[src/rtl/calc_sequencer.sv]
// calc_sequencer: decodes keypad events, accumulates two decimal operands and
// an operator, issues one request at a time to the ALU over a req/done
// handshake, and holds the result or an error flag for the display.
module calc_sequencer #(
    parameter int WIDTH  = 16,
    parameter int DIGITS = 4
) (
    input  logic             clk,
    input  logic             reset,
    input  logic             key_ev,
    input  logic [3:0]       key_row,
    input  logic [3:0]       key_col,
    output logic             alu_req,
    output logic [1:0]       alu_op,
    output logic [WIDTH-1:0] alu_a,
    output logic [WIDTH-1:0] alu_b,
    input  logic             alu_done,
    input  logic [WIDTH-1:0] alu_result,
    input  logic             alu_err,
    output logic [WIDTH-1:0] disp_val,
    output logic             disp_err,
    output logic             busy
);

    localparam int DW = $clog2(DIGITS + 1);

    typedef enum logic [2:0] {
        ENTER_A,
        ENTER_B,
        EXEC,
        SHOW,
        ERROR
    } state_t;

    state_t           state_q, state_d;
    logic [WIDTH-1:0] acc_a_q, acc_a_d;
    logic [WIDTH-1:0] acc_b_q, acc_b_d;
    logic [1:0]       op_q, op_d;
    logic [DW-1:0]    dcnt_q, dcnt_d;
    logic             disp_err_q, disp_err_d;
    logic [WIDTH-1:0] disp_val_q, disp_val_d;

    // Decoded key event
    logic       row_ok, col_ok;
    logic [1:0] row_i, col_i;
    logic       k_digit, k_op, k_eq, k_clr;
    logic [3:0] k_val;
    logic [1:0] k_opc;

    // acc*10 + d, wrapping at WIDTH bits
    function automatic logic [WIDTH-1:0] mac10(input logic [WIDTH-1:0] acc,
                                               input logic [3:0] d);
        mac10 = acc * WIDTH'(10) + {{(WIDTH-4){1'b0}}, d};
    endfunction

    // Row/column one-cold decode and key classification; malformed codes drop the event
    always_comb begin
        row_ok  = 1'b1;
        col_ok  = 1'b1;
        row_i   = 2'd0;
        col_i   = 2'd0;
        k_digit = 1'b0;
        k_op    = 1'b0;
        k_eq    = 1'b0;
        k_clr   = 1'b0;
        k_val   = 4'd0;
        k_opc   = 2'd0;
        case (key_row)
            4'b0111: row_i = 2'd0;
            4'b1011: row_i = 2'd1;
            4'b1101: row_i = 2'd2;
            4'b1110: row_i = 2'd3;
            default: row_ok = 1'b0;
        endcase
        case (key_col)
            4'b0111: col_i = 2'd0;
            4'b1011: col_i = 2'd1;
            4'b1101: col_i = 2'd2;
            4'b1110: col_i = 2'd3;
            default: col_ok = 1'b0;
        endcase
        if (key_ev && row_ok && col_ok) begin
            if (col_i == 2'd3) begin
                // Column 3 holds + - * / in row order, matching the op encoding
                k_op  = 1'b1;
                k_opc = row_i;
            end else if (row_i == 2'd3) begin
                case (col_i)
                    2'd0:    k_clr = 1'b1;
                    2'd1:    k_digit = 1'b1;
                    default: k_eq = 1'b1;
                endcase
            end else begin
                k_digit = 1'b1;
                k_val   = {2'b00, row_i} * 4'd3 + {2'b00, col_i} + 4'd1;
            end
        end
    end

    // Next-state and register updates for the entry/exec/show/error flow
    always_comb begin
        state_d    = state_q;
        acc_a_d    = acc_a_q;
        acc_b_d    = acc_b_q;
        op_d       = op_q;
        dcnt_d     = dcnt_q;
        disp_err_d = disp_err_q;
        if (k_clr && state_q != EXEC) begin
            state_d    = ENTER_A;
            acc_a_d    = '0;
            acc_b_d    = '0;
            op_d       = 2'b00;
            dcnt_d     = '0;
            disp_err_d = 1'b0;
        end else begin
            case (state_q)
                ENTER_A: begin
                    if (k_digit && dcnt_q < DW'(DIGITS)) begin
                        acc_a_d = mac10(acc_a_q, k_val);
                        dcnt_d  = dcnt_q + 1'b1;
                    end else if (k_op) begin
                        op_d    = k_opc;
                        acc_b_d = '0;
                        dcnt_d  = '0;
                        state_d = ENTER_B;
                    end
                end
                ENTER_B: begin
                    if (k_digit && dcnt_q < DW'(DIGITS)) begin
                        acc_b_d = mac10(acc_b_q, k_val);
                        dcnt_d  = dcnt_q + 1'b1;
                    end else if (k_op && dcnt_q == '0) begin
                        op_d = k_opc;
                    end else if (k_eq) begin
                        state_d = EXEC;
                    end
                end
                EXEC: begin
                    // Keys are ignored here; only the ALU completion moves us on
                    if (alu_done) begin
                        if (alu_err) begin
                            disp_err_d = 1'b1;
                            state_d    = ERROR;
                        end else begin
                            acc_a_d = alu_result;
                            state_d = SHOW;
                        end
                    end
                end
                SHOW: begin
                    if (k_digit) begin
                        acc_a_d = {{(WIDTH-4){1'b0}}, k_val};
                        dcnt_d  = DW'(1);
                        state_d = ENTER_A;
                    end else if (k_op) begin
                        op_d    = k_opc;
                        acc_b_d = '0;
                        dcnt_d  = '0;
                        state_d = ENTER_B;
                    end
                end
                default: ;  // ERROR: only C, handled above
            endcase
        end
    end

    // Display value follows the operand being edited; frozen while in ERROR
    always_comb begin
        case (state_d)
            ERROR:   disp_val_d = disp_val_q;
            ENTER_B: disp_val_d = (dcnt_d != '0) ? acc_b_d : acc_a_d;
            default: disp_val_d = acc_a_d;
        endcase
    end

    // State and datapath registers
    always_ff @(posedge clk or negedge reset) begin
        if (!reset) begin
            state_q    <= ENTER_A;
            acc_a_q    <= '0;
            acc_b_q    <= '0;
            op_q       <= 2'b00;
            dcnt_q     <= '0;
            disp_err_q <= 1'b0;
            disp_val_q <= '0;
        end else begin
            state_q    <= state_d;
            acc_a_q    <= acc_a_d;
            acc_b_q    <= acc_b_d;
            op_q       <= op_d;
            dcnt_q     <= dcnt_d;
            disp_err_q <= disp_err_d;
            disp_val_q <= disp_val_d;
        end
    end

    // Request is decoded straight from the state flop so reset drops it at once
    assign alu_req  = (state_q == EXEC);
    assign busy     = (state_q == EXEC);
    assign alu_op   = op_q;
    assign alu_a    = acc_a_q;
    assign alu_b    = acc_b_q;
    assign disp_val = disp_val_q;
    assign disp_err = disp_err_q;

endmodule

[config.mk]
export PLATFORM = ihp-sg13g2
export DESIGN_NAME = calc_sequencer
export DESIGN_NICKNAME = d
export VERILOG_FILES = /design/src/rtl/calc_sequencer.sv
export SDC_FILE = /design/constraint.sdc
export NUM_CORES = 1
export LEC_CHECK = 0
export BUFFER_PORTS_ARGS = -buffer_cell sg13g2_buf_4
export CAP_MARGIN = 20
export CORE_MARGIN = 20
export CORE_UTILIZATION = 33
export DETAILED_ROUTE_END_ITERATION = 8
export HOLD_SLACK_MARGIN = 0.05
export PLACE_DENSITY_LB_ADDON = 0.3
export SYNTH_ARGS = -nofsm -noshare
export SYNTH_HDL_FRONTEND = slang
export SYNTH_SLANG_ARGS = --single-unit
[constraint.sdc]
create_clock -name clk -period 4 [get_ports clk]
set_clock_uncertainty 0.1 [all_clocks]
set_input_delay 0.4 -clock clk [delete_from_list [all_inputs] [get_ports clk]]
set_output_delay 0.4 -clock clk [all_outputs]
set_load 0.01 [all_outputs]
==> metrics.md, run 1 <==
| Metric | Value |
|---|---|
| Result of the run | finished with violations |
| Violated checks | max-fanout violations |
| Die Wd | 231 um |
| Cell leakage power | around 1400 nW |
| Count of input and output buffers | 81 |
| Total routed wirelength | 29,700 um |
| Setup crit end kind | register |
| Number of cells upsized or downsized after cts | 0 |
| Count of hold buffers inserted by post-cts repair | 0 |
| Maximum vdd drop | around 4400 uV |
| Boundary Pins | 82 |
| Final critical path time including I/O delays and setup | between 2000 and 3000 ps |
| Die footprint | 53,500 sq um |
| Placed wire-length estimate after detailed placement | 24,300 um |
| Die Height | 231 um |
| Number of global-route vias before repair | 7,449 |
| Antenna Violating Nets Remaining | 0 |
| Most common cell after layout, fill and taps aside | sg13g2_o21ai_1 |
| Worst Hold Margin | 194 ps |
| Drt via density | 6.58 |
| Iteration count of the initial detailed-routing pass | 4 |
| Period utilization | 73.3% |
| Net count reported at finish | roughly 1,100 |
| Fmax | 341 MHz |
| Most frequent cells in the layout | sg13g2_o21ai_1 (100), sg13g2_buf_1 (97), sg13g2_nand2_1 (92) |
| Maximum number of pins on one net before global-route repair | 17 |
| Routed Metal2 length | 15,200 um |
| Initial antenna violation count | 0 |
| Mean routed wirelength per cell | 27.0 um |
| Routed length on Metal4 | 751 um |
| PwrDens | 140 nW/um^2 |
| Final Max Tran Viols | 0 |
| Iteration-0 DRC Markers | 351 |
| Number of clock buffers inserted by TritonCTS | 17 |
| Worst-case setup slack after placement | around 780 ps |
| Clock root buffer master | sg13g2_buf_8 |
| Worst max-slew margin expressed relative to the limit | about three quarters |
| Type of element launching the critical path | input pin |
| Deepest level of the CTS H-tree | 4 |
| Final estimated routing congestion in global placement | 0.539 |
| Critical setup path kind | in -> reg |
| Critical path data required time | 4070 ps |
| Fraction of the yosys area taken by sequential cells | 23.1% |
| Sink count of the clock tree | 57 |
| Max_cap viols | 0 |
| Buffer levels on the longest clock path | 2 |
| CTS tree | built |
| GRT Overall Usage | 7.27% |
| Hold/Removal Path Class | reg -> reg |
| Arrival time reported for the critical path endpoint | 3000 ps |
| Number of well taps | 0 |
| Post-CTS repair timing setup buffer count | 0 |
| Count of unique library cells instantiated by Yosys | 36 |
| Antenna diode instance count | 0 |
| First-pass GRT wire length | between 40,000 and 50,000 um |
| Share of the core filled with cells in the final layout | 38.9% |
| Pins over their fanout limit | 1 |
| RSZ-0062 raised after global routing | false |
| Yosys synthesis warning count | 1 |
| Number of DRC violations after detailed routing | 0 |
| Total negative slack | 0 ps |
| Gate Count Post-Synth | 995 |
| Non-Filler Instances | 1,101 |
| Post-route worst setup slack | 1070 ps |
| Clock latency of the later-clocked register in the worst-skew pair | approximately 290 ps |
| Syn_nets | just over 1,000 |
| Total cell area at the placement stage | 13,000 sq um |
| Count of final setup violators | 0 |
| Count of fill cells added during filler insertion | 2,328 |
| Number of storage elements in the synthesis netlist | between 50 and 60 |
| Starting density of the core | 34.1% |
| Final instance area | 13,800 sq um |
| Post-synthesis instance area | 12,100 sq um |
| Overflow left after global routing | 0 |
| Critical path peak fanout | 8 |
| Least-Margin Pin Slew | approximately 650 ps |
| Hold Violations, Final | 0 |
| Area growth from synthesis to final layout | 14.2% |
| Via total after detailed routing | 7,248 |
| Mean area per synthesized cell | 12.1 sq um |
| Total power draw | 1.93 mW |
| Core Box Area | 35,400 sq um |
| Placed cell count | 1,077 |
| Proportion of layout cells with a drive suffix above 1 | 10.4% |
| Total length of routed Metal3 wires | around 14,000 um |
| Row count | slightly below 50 |
| Clock slew at the register clock pins of the worst setup and hold paths | 30 ps |
## cell usage after synthesis
cell type	n	share of area [%]
sg13g2_nand2b_1	23	1.7
sg13g2_nor2_1	83	5.0
sg13g2_nor2b_1	19	1.4
sg13g2_or4_1	4	0.48
sg13g2_nor3_1	44	3.3
sg13g2_nand3b_1	10	1.1
sg13g2_a21oi_2	4	0.48
sg13g2_a21oi_1	70	5.3
sg13g2_buf_4	4	0.48
sg13g2_buf_8	9	1.8
sg13g2_dfrbpq_1	57	23
sg13g2_buf_2	25	1.9
sg13g2_and2_1	34	2.6
sg13g2_and4_1	9	1.1
sg13g2_nand4_1	19	1.7
sg13g2_nor3_2	2	0.27
sg13g2_and3_1	11	1.2
sg13g2_nor2b_2	2	0.21
sg13g2_xnor2_1	52	6.3
sg13g2_o21ai_1	100	7.5
sg13g2_and3_2	3	0.32
sg13g2_or3_1	6	0.63
sg13g2_nor2_2	2	0.18
sg13g2_nand3_1	40	3.0
sg13g2_nor4_2	1	0.18
sg13g2_a21o_1	34	3.6
sg13g2_or2_1	13	0.98
sg13g2_nand2_1	92	5.5
sg13g2_a221oi_1	24	2.9
sg13g2_mux2_1	16	2.4
sg13g2_buf_1	59	3.5
sg13g2_a22oi_1	44	4.0
sg13g2_xor2_1	18	2.2
sg13g2_nor4_1	16	1.4
sg13g2_inv_1	45	2.0
sg13g2_buf_16	1	0.38
## where the power goes
group | switching (mW) | internal, mW
combinational | 0.152 | 0.106
clock | 0.227 | 0.602
sequential | 0.0238 | 0.818
total | 0.402 | 1.53
## layout make-up
class	instances	area, sq um	area share, %
multi-input cells	795	8060	58.5
flip-flops and latches	57	2790	20.3
repair buffers	180	1900	13.8
clock buffers	17	749	5.44
inverters	45	245	1.78
clock inverters	7	38.1	0.276
## kinds of logic (layout without fill, tap and decap cells)
logic type,count (synthesis),in the layout,share of synthesized area (%)
simple gates,433,433,32.3
compound gates,276,276,23.7
buf+inv,143,249,10.1
xor+xnor,70,70,8.42
flops,57,57,23.1
mux,16,16,2.41
## per-layer routing
metal	vias to the layer above	track usage, %	part of all wire [%]
Metal4	0	0.00812	2.5
Metal2	3354	17.3	51
Metal5	-	0	0
Metal1	3729	-	-
Metal3	165	12.3	46
## state kept, by name, summed over array words and instances (netlist names)
signal,count
state_q,3
alu_b,16
disp_err,1
dcnt_q,3
alu_a,16
disp_val,16
alu_op,2
## worst max-delay path, cell delays in order
cell and delay [ps]:
sg13g2_buf_4 70, sg13g2_buf_1 150, sg13g2_and2_1 160, sg13g2_o21ai_1 210, sg13g2_a21oi_2 180, sg13g2_nand2_1 100, sg13g2_nor4_1 540, sg13g2_nor2_1 190
sg13g2_and4_1 160, sg13g2_nor2_2 140, sg13g2_and2_1 230, sg13g2_buf_2 180, sg13g2_mux2_1 180, sg13g2_mux2_1 110
## worst paths after layout
path,startpoint,to,slack (ps),cells after the start
setup / recovery,key_row[1],disp_val[1],1070,14
hold / removal,disp_val[0],disp_val[0],190,2
setup reg to reg,alu_b[7],disp_val[15],1410,14
hold reg to reg,disp_val[0],disp_val[0],190,2
max in group asynchronous,reset,alu_b[12],2770,4
min in group asynchronous,reset,disp_val[2],220,1
(Power assumes the default switching activity.)
==> run 2: changes to the inputs <==
==> constraint.sdc (replaced) <==
create_clock -name clk -period 2.85 [get_ports clk]
set_clock_uncertainty 0.1 [all_clocks]
set_input_delay 0.285 -clock clk [delete_from_list [all_inputs] [get_ports clk]]
set_output_delay 0.285 -clock clk [all_outputs]
set_load 0.01 [all_outputs]
==> run 2 against run 1 <==
Against the previous run: the run still ends with max-fanout violations unresolved; global-route usage is essentially flat; power grew 40%; sequential cell count is the same; register-to-register slack lost 1100 ps; critical endpoint is now disp_val[15].
==> metrics.md, run 2 (same netlist as run 1, synthesis figures left out) <==
| Metric | Value |
|---|---|
| Result of the run | finished with violations |
| Violated checks | max-fanout violations |
| Final estimated routing congestion in global placement | 0.544 |
| Total negative slack | 0 ps |
| Deepest level of the CTS H-tree | 4 |
| Die Wd | between 200 and 250 um |
| Buffer levels on the longest clock path | 2 |
| Most common cell after layout, fill and taps aside | sg13g2_buf_1 |
| Iteration count of the initial detailed-routing pass | 4 |
| First-pass GRT wire length | 46,700 um |
| Mean routed wirelength per cell | between 20 and 30 um |
| PwrDens | between 150 and 200 nW/um^2 |
| Total routed wirelength | 29,600 um |
| Count of hold buffers inserted by post-cts repair | 0 |
| Multi-input gate area | ~8000 sq um |
| Maximum vdd drop | 5000 uV |
| Most frequent cells in the layout | sg13g2_buf_1 (104), sg13g2_o21ai_1 (100), sg13g2_nand2_1 (92) |
| Launching point of the worst reg2reg path | alu_b[5] |
| Clock latency of the later-clocked register in the worst-skew pair | 300 ps |
| Boundary Pins | 82 |
| Clock root buffer master | sg13g2_buf_8 |
| Final critical path time including I/O delays and setup | 2490 ps |
| Number of cells upsized or downsized after cts | 0 |
| Net count reported at finish | 1,133 |
| Final instance area | approximately 14,000 sq um |
| Arrival time reported for the critical path endpoint | 2560 ps |
| Type of element launching the critical path | register |
| Setup crit end kind | register |
| Terminus of the critical flop-to-flop path | disp_val[15] |
| Final Max Tran Viols | 0 |
| Proportion of layout cells with a drive suffix above 1 | 10.4% |
| Die Height | between 200 and 250 um |
| Count of input and output buffers | 81 |
| Core Box Area | 35,400 sq um |
| Die footprint | between 50,000 and 60,000 sq um |
| Cell leakage power | 1410 nW |
| Maximum number of pins on one net before global-route repair | 17 |
| Number of DRC violations after detailed routing | 0 |
| Sink count of the clock tree | 57 |
| Initial antenna violation count | 0 |
| Worst Hold Margin | 110 ps |
| Antenna diode instance count | 0 |
| Starting density of the core | 34.1% |
| RSZ-0062 raised after global routing | false |
| Worst-case register-to-register setup slack | ~360 ps |
| Crit path from | alu_b[5] |
| Placed wire-length estimate after detailed placement | 24,500 um |
| Fmax | approximately 400 MHz |
| Overflow left after global routing | 0 |
| Area growth from synthesis to final layout | 14.7% |
| Pins over their fanout limit | 1 |
| Least-Margin Pin Slew | 399 ps |
| Post-CTS repair timing setup buffer count | 0 |
| Row count | 49 |
| Critical path peak fanout | 8 |
| Post-route worst setup slack | roughly 360 ps |
| Critical setup path kind | reg -> reg |
| Count of fill cells added during filler insertion | 2,350 |
| Worst max-slew margin expressed relative to the limit | 84.1% |
| Number of global-route vias before repair | between 7,000 and 8,000 |
| Period utilization | 87.4% |
| Drt via density | 6.49 |
| Count of final setup violators | 0 |
| GRT Overall Usage | 7.24% |
| Total cell area at the placement stage | roughly 13,000 sq um |
| CTS tree | built |
| Max_cap viols | 0 |
| Number of clock buffers inserted by TritonCTS | 17 |
| Antenna Violating Nets Remaining | 0 |
| Via total after detailed routing | 7,200 |
| Worst-case setup slack after placement | between 150 and 200 ps |
| Iteration-0 DRC Markers | around 230 |
| Clock slew at the register clock pins of the worst setup and hold paths | 30 ps |
| Critical path data required time | 2920 ps |
| Number of well taps | 0 |
| Area taken by flip-flops and latches | 2790 sq um |
| Hold Violations, Final | 0 |
| Cells on worst reg2reg path | 14 |
| Hold/Removal Path Class | in -> async |
==> run 2: changes by cell type in the layout (fill, tap and decap cells not counted), sizes merged <==
cell | previous run | this run
buf | 197 | 205
==> run 2: stage by stage <==
stage | std cells | power, mW | utilization [%]
2_1_floorplan | 995 | 1.44 | -
3_3_place_gp | 1085 | 1.55 | 36.9
3_5_place_dp | 1085 | 1.55 | 36.9
4_1_cts | 1109 | 2.71 | 39.1
5_1_grt | 1109 | 2.80 | 39.1
6_report | 1109 | 2.70 | 39.1
==> run 2: worst max-delay path, stage by stage, from the launching register on <==
cell and delay (ps):
sg13g2_dfrbpq_1 280, sg13g2_buf_1 130, sg13g2_buf_1 150, sg13g2_nor2b_1 180, sg13g2_nand4_1 180, sg13g2_o21ai_1 100, sg13g2_o21ai_1 90, sg13g2_a221oi_1 150
sg13g2_a21o_1 120, sg13g2_xnor2_1 130, sg13g2_nor4_2 230, sg13g2_nand4_1 190, sg13g2_xnor2_1 140, sg13g2_a21oi_1 100, sg13g2_o21ai_1 90
==> run 2: layer usage <==
layer   vias up  track usage, %  routed length (um)
Metal5        -               0                   0
Metal4        0           0.130                 863
Metal1     3746               -                   -
Metal2     3312            16.7               14600
Metal3      142            12.5               14100
==> run 2: final cells by class <==
cell class,count,share of cell area [%]
repair buffers,188,14.1
inverters,45,1.77
clock inverters,7,0.275
multi-input cells,795,58.2
clock buffers,17,5.41
flip-flops and latches,57,20.2
==> run 2: how the worst max path moves through the flow <==
| stage | to | slack, ps |
|---|---|---|
| floorplan | disp_val[2] | 590 |
| global placement | disp_val[3] | 200 |
| detailed placement | disp_val[13] | 180 |
| CTS | disp_val[13] | 370 |
| global route | disp_val[15] | 110 |
| finish | disp_val[15] | 360 |
==> run 2: where the power goes <==
group	total (mW)	switching (mW)	internal, mW
Combinational	0.360	0.211	0.149
Clock	1.16	0.310	0.846
Sequential	1.18	0.0349	1.15
Total	2.70	0.555	2.14
==> run 3: changes to the inputs <==
--- a/config.mk
+++ b/config.mk
@@ -5,10 +5,11 @@
 export SDC_FILE = /design/constraint.sdc
 export NUM_CORES = 1
 export LEC_CHECK = 0
-export BUFFER_PORTS_ARGS = -buffer_cell sg13g2_buf_4
+export BUFFER_PORTS_ARGS = -buffer_cell sg13g2_buf_2
 export CAP_MARGIN = 20
-export CORE_MARGIN = 20
+export CORE_MARGIN = 18
 export CORE_UTILIZATION = 33
+export CTS_CLUSTER_DIAMETER = 120
 export DETAILED_ROUTE_END_ITERATION = 8
 export HOLD_SLACK_MARGIN = 0.05
 export PLACE_DENSITY_LB_ADDON = 0.3
==> run 3 against run 2 <==
Against the previous run: the run still ends with max-fanout violations unresolved; sequential power is essentially flat; clock power is essentially flat; count of clock-buffer cells in the layout is the same; die area shrank 3.4%; non-clock buffer count grew 7; critical path type unchanged; critical endpoint is now disp_val[14].
==> metrics.md, run 3 (same netlist as run 1, synthesis figures left out) <==
| Metric | Value |
|---|---|
| Deepest level of the CTS H-tree | 4 |
| Critical setup path kind | reg -> reg |
| Result of the run | finished with violations |
| Sink count of the clock tree | 57 |
| Clock slew at the register clock pins of the worst setup and hold paths | ~30 ps |
| Iteration-0 DRC Markers | 314 |
| Hold/Removal Path Class | in -> reg |
| Buffer levels on the longest clock path | 2 |
| Fmax | between 300 and 400 MHz |
| Arrival time reported for the critical path endpoint | 2570 ps |
| Total length of routed Metal3 wires | approximately 14,000 um |
| Pins over their fanout limit | 1 |
| Total routed wirelength | 29,500 um |
| Post-route worst setup slack | 347 ps |
| Most frequent cells in the layout | sg13g2_buf_1 (109), sg13g2_o21ai_1 (100), sg13g2_nand2_1 (92) |
| Die Height | 227 um |
| Critical path peak fanout | 8 |
| Initial antenna violation count | 0 |
| Setup crit end kind | register |
| CTS tree | built |
| Proportion of layout cells with a drive suffix above 1 | 10.5% |
| Final estimated routing congestion in global placement | 0.498 |
| RSZ-0062 raised after global routing | false |
| Routed Metal2 length | 15,200 um |
| Clock latency of the later-clocked register in the worst-skew pair | between 200 and 300 ps |
| Count of final setup violators | 0 |
| Violated checks | max-fanout violations |
| Boundary Pins | 82 |
| Final Max Tran Viols | 0 |
| Overflow left after global routing | 0 |
| Least-Margin Pin Slew | 414 ps |
| Die Wd | 227 um |
| Number of global-route vias before repair | 7,390 |
| Number of well taps | 0 |
| Cell leakage power | ~1500 nW |
| GRT Overall Usage | about 7.5% |
| Type of element launching the critical path | register |
| Net count reported at finish | 1,140 |
| Worst-case setup slack after placement | 188 ps |
| Drt via density | 6.46 |
| Number of cells upsized or downsized after cts | 0 |
| Total negative slack | 0 ps |
| Routed length on Metal4 | 720 um |
| Max_cap viols | 0 |
| PwrDens | between 150 and 200 nW/um^2 |
| Maximum vdd drop | 5790 uV |
| Area growth from synthesis to final layout | 11.5% |
| Period utilization | between 80% and 90% |
| Mean routed wirelength per cell | 26.5 um |
| Number of DRC violations after detailed routing | 0 |
| Final critical path time including I/O delays and setup | approximately 2500 ps |
| Number of clock buffers inserted by TritonCTS | 17 |
| Iteration count of the initial detailed-routing pass | 4 |
| Count of hold buffers inserted by post-cts repair | 0 |
| Count of fill cells added during filler insertion | 2,457 |
| Antenna Violating Nets Remaining | 0 |
| Starting density of the core | 33.5% |
| Clock root buffer master | sg13g2_buf_8 |
| First-pass GRT wire length | about 46,000 um |
| Most common cell after layout, fill and taps aside | sg13g2_buf_1 |
| Count of input and output buffers | 81 |
| Placed wire-length estimate after detailed placement | 24,500 um |
| Critical path data required time | 2920 ps |
| Via total after detailed routing | 7,208 |
| Row count | 50 |
| Worst max-slew margin expressed relative to the limit | 83.5% |
| Post-CTS repair timing setup buffer count | 0 |
| Die footprint | between 50,000 and 60,000 sq um |
| Hold Violations, Final | 0 |
| Antenna diode instance count | 0 |
| Maximum number of pins on one net before global-route repair | 17 |
| Core Box Area | 36,000 sq um |
run 3: changes by cell type in the layout (fill, tap and decap cells not counted), sizes merged:
| cell | change |
|---|---|
| buf | +7 |
run 3: per-stage QoR:
step | area, sq um | hold WS (ps) | total power, mW | util (%) | std cells
detailed placement | 12700 | 180 | 1.53 | 35.2 | 1092
finish | 13500 | 131 | 2.69 | 37.4 | 1116
global route | 13500 | 119 | 2.78 | 37.4 | 1116
CTS | 13500 | 101 | 2.70 | 37.4 | 1116
global placement | 12700 | 184 | 1.53 | 35.2 | 1092
floorplan | 12100 | 187 | 1.44 | - | 995
run 3: area by class of cell:
class	instances	area (sq um)	area share, %
clock inverters	7	38.1	0.283
inverters	45	245	1.82
clock buffers	17	749	5.57
multi-input cells	795	8060	59.9
repair buffers	195	1580	11.7
flip-flops and latches	57	2790	20.7
run 3: final timing paths:
| check | start | endpoint | slack (ps) | depth (start not counted) |
|---|---|---|---|---|
| min in group asynchronous | reset | state_q[0] | 140 | 1 |
| min | alu_result[15] | alu_a[15] | 130 | 3 |
| max | alu_b[5] | disp_val[14] | 350 | 14 |
| min reg2reg | disp_val[13] | disp_val[13] | 190 | 2 |
| max reg2reg | alu_b[5] | disp_val[14] | 350 | 14 |
| max in group asynchronous | reset | alu_b[12] | 1800 | 4 |
run 3: critical path, cell delays in order, from the launching register on:
cell             delay (ps)
sg13g2_dfrbpq_1         250
sg13g2_buf_1            140
sg13g2_nand3b_1         120
sg13g2_mux2_1           150
sg13g2_a21oi_1          230
sg13g2_buf_1            180
sg13g2_o21ai_1          100
sg13g2_o21ai_1          140
sg13g2_mux2_1           190
sg13g2_nor3_1           270
sg13g2_nor2_1            80
sg13g2_and3_1           100
sg13g2_mux2_1           120
sg13g2_o21ai_1          120
sg13g2_nand3_1          100
run 3: power breakdown:
part	internal (mW)	total, mW	switching (mW)
Combinational	0.131	0.344	0.213
Clock	0.845	1.16	0.318
Sequential	1.15	1.18	0.0301
Total	2.12	2.69	0.560
run 3: routing by layer:
metal | track usage (%) | up-vias | share of wire [%]
Metal1 | - | 3770 | -
Metal2 | 17.8 | 3290 | 51
Metal3 | 12.7 | 148 | 46
Metal4 | 0 | 0 | 2.4
Metal5 | 0 | - | 0
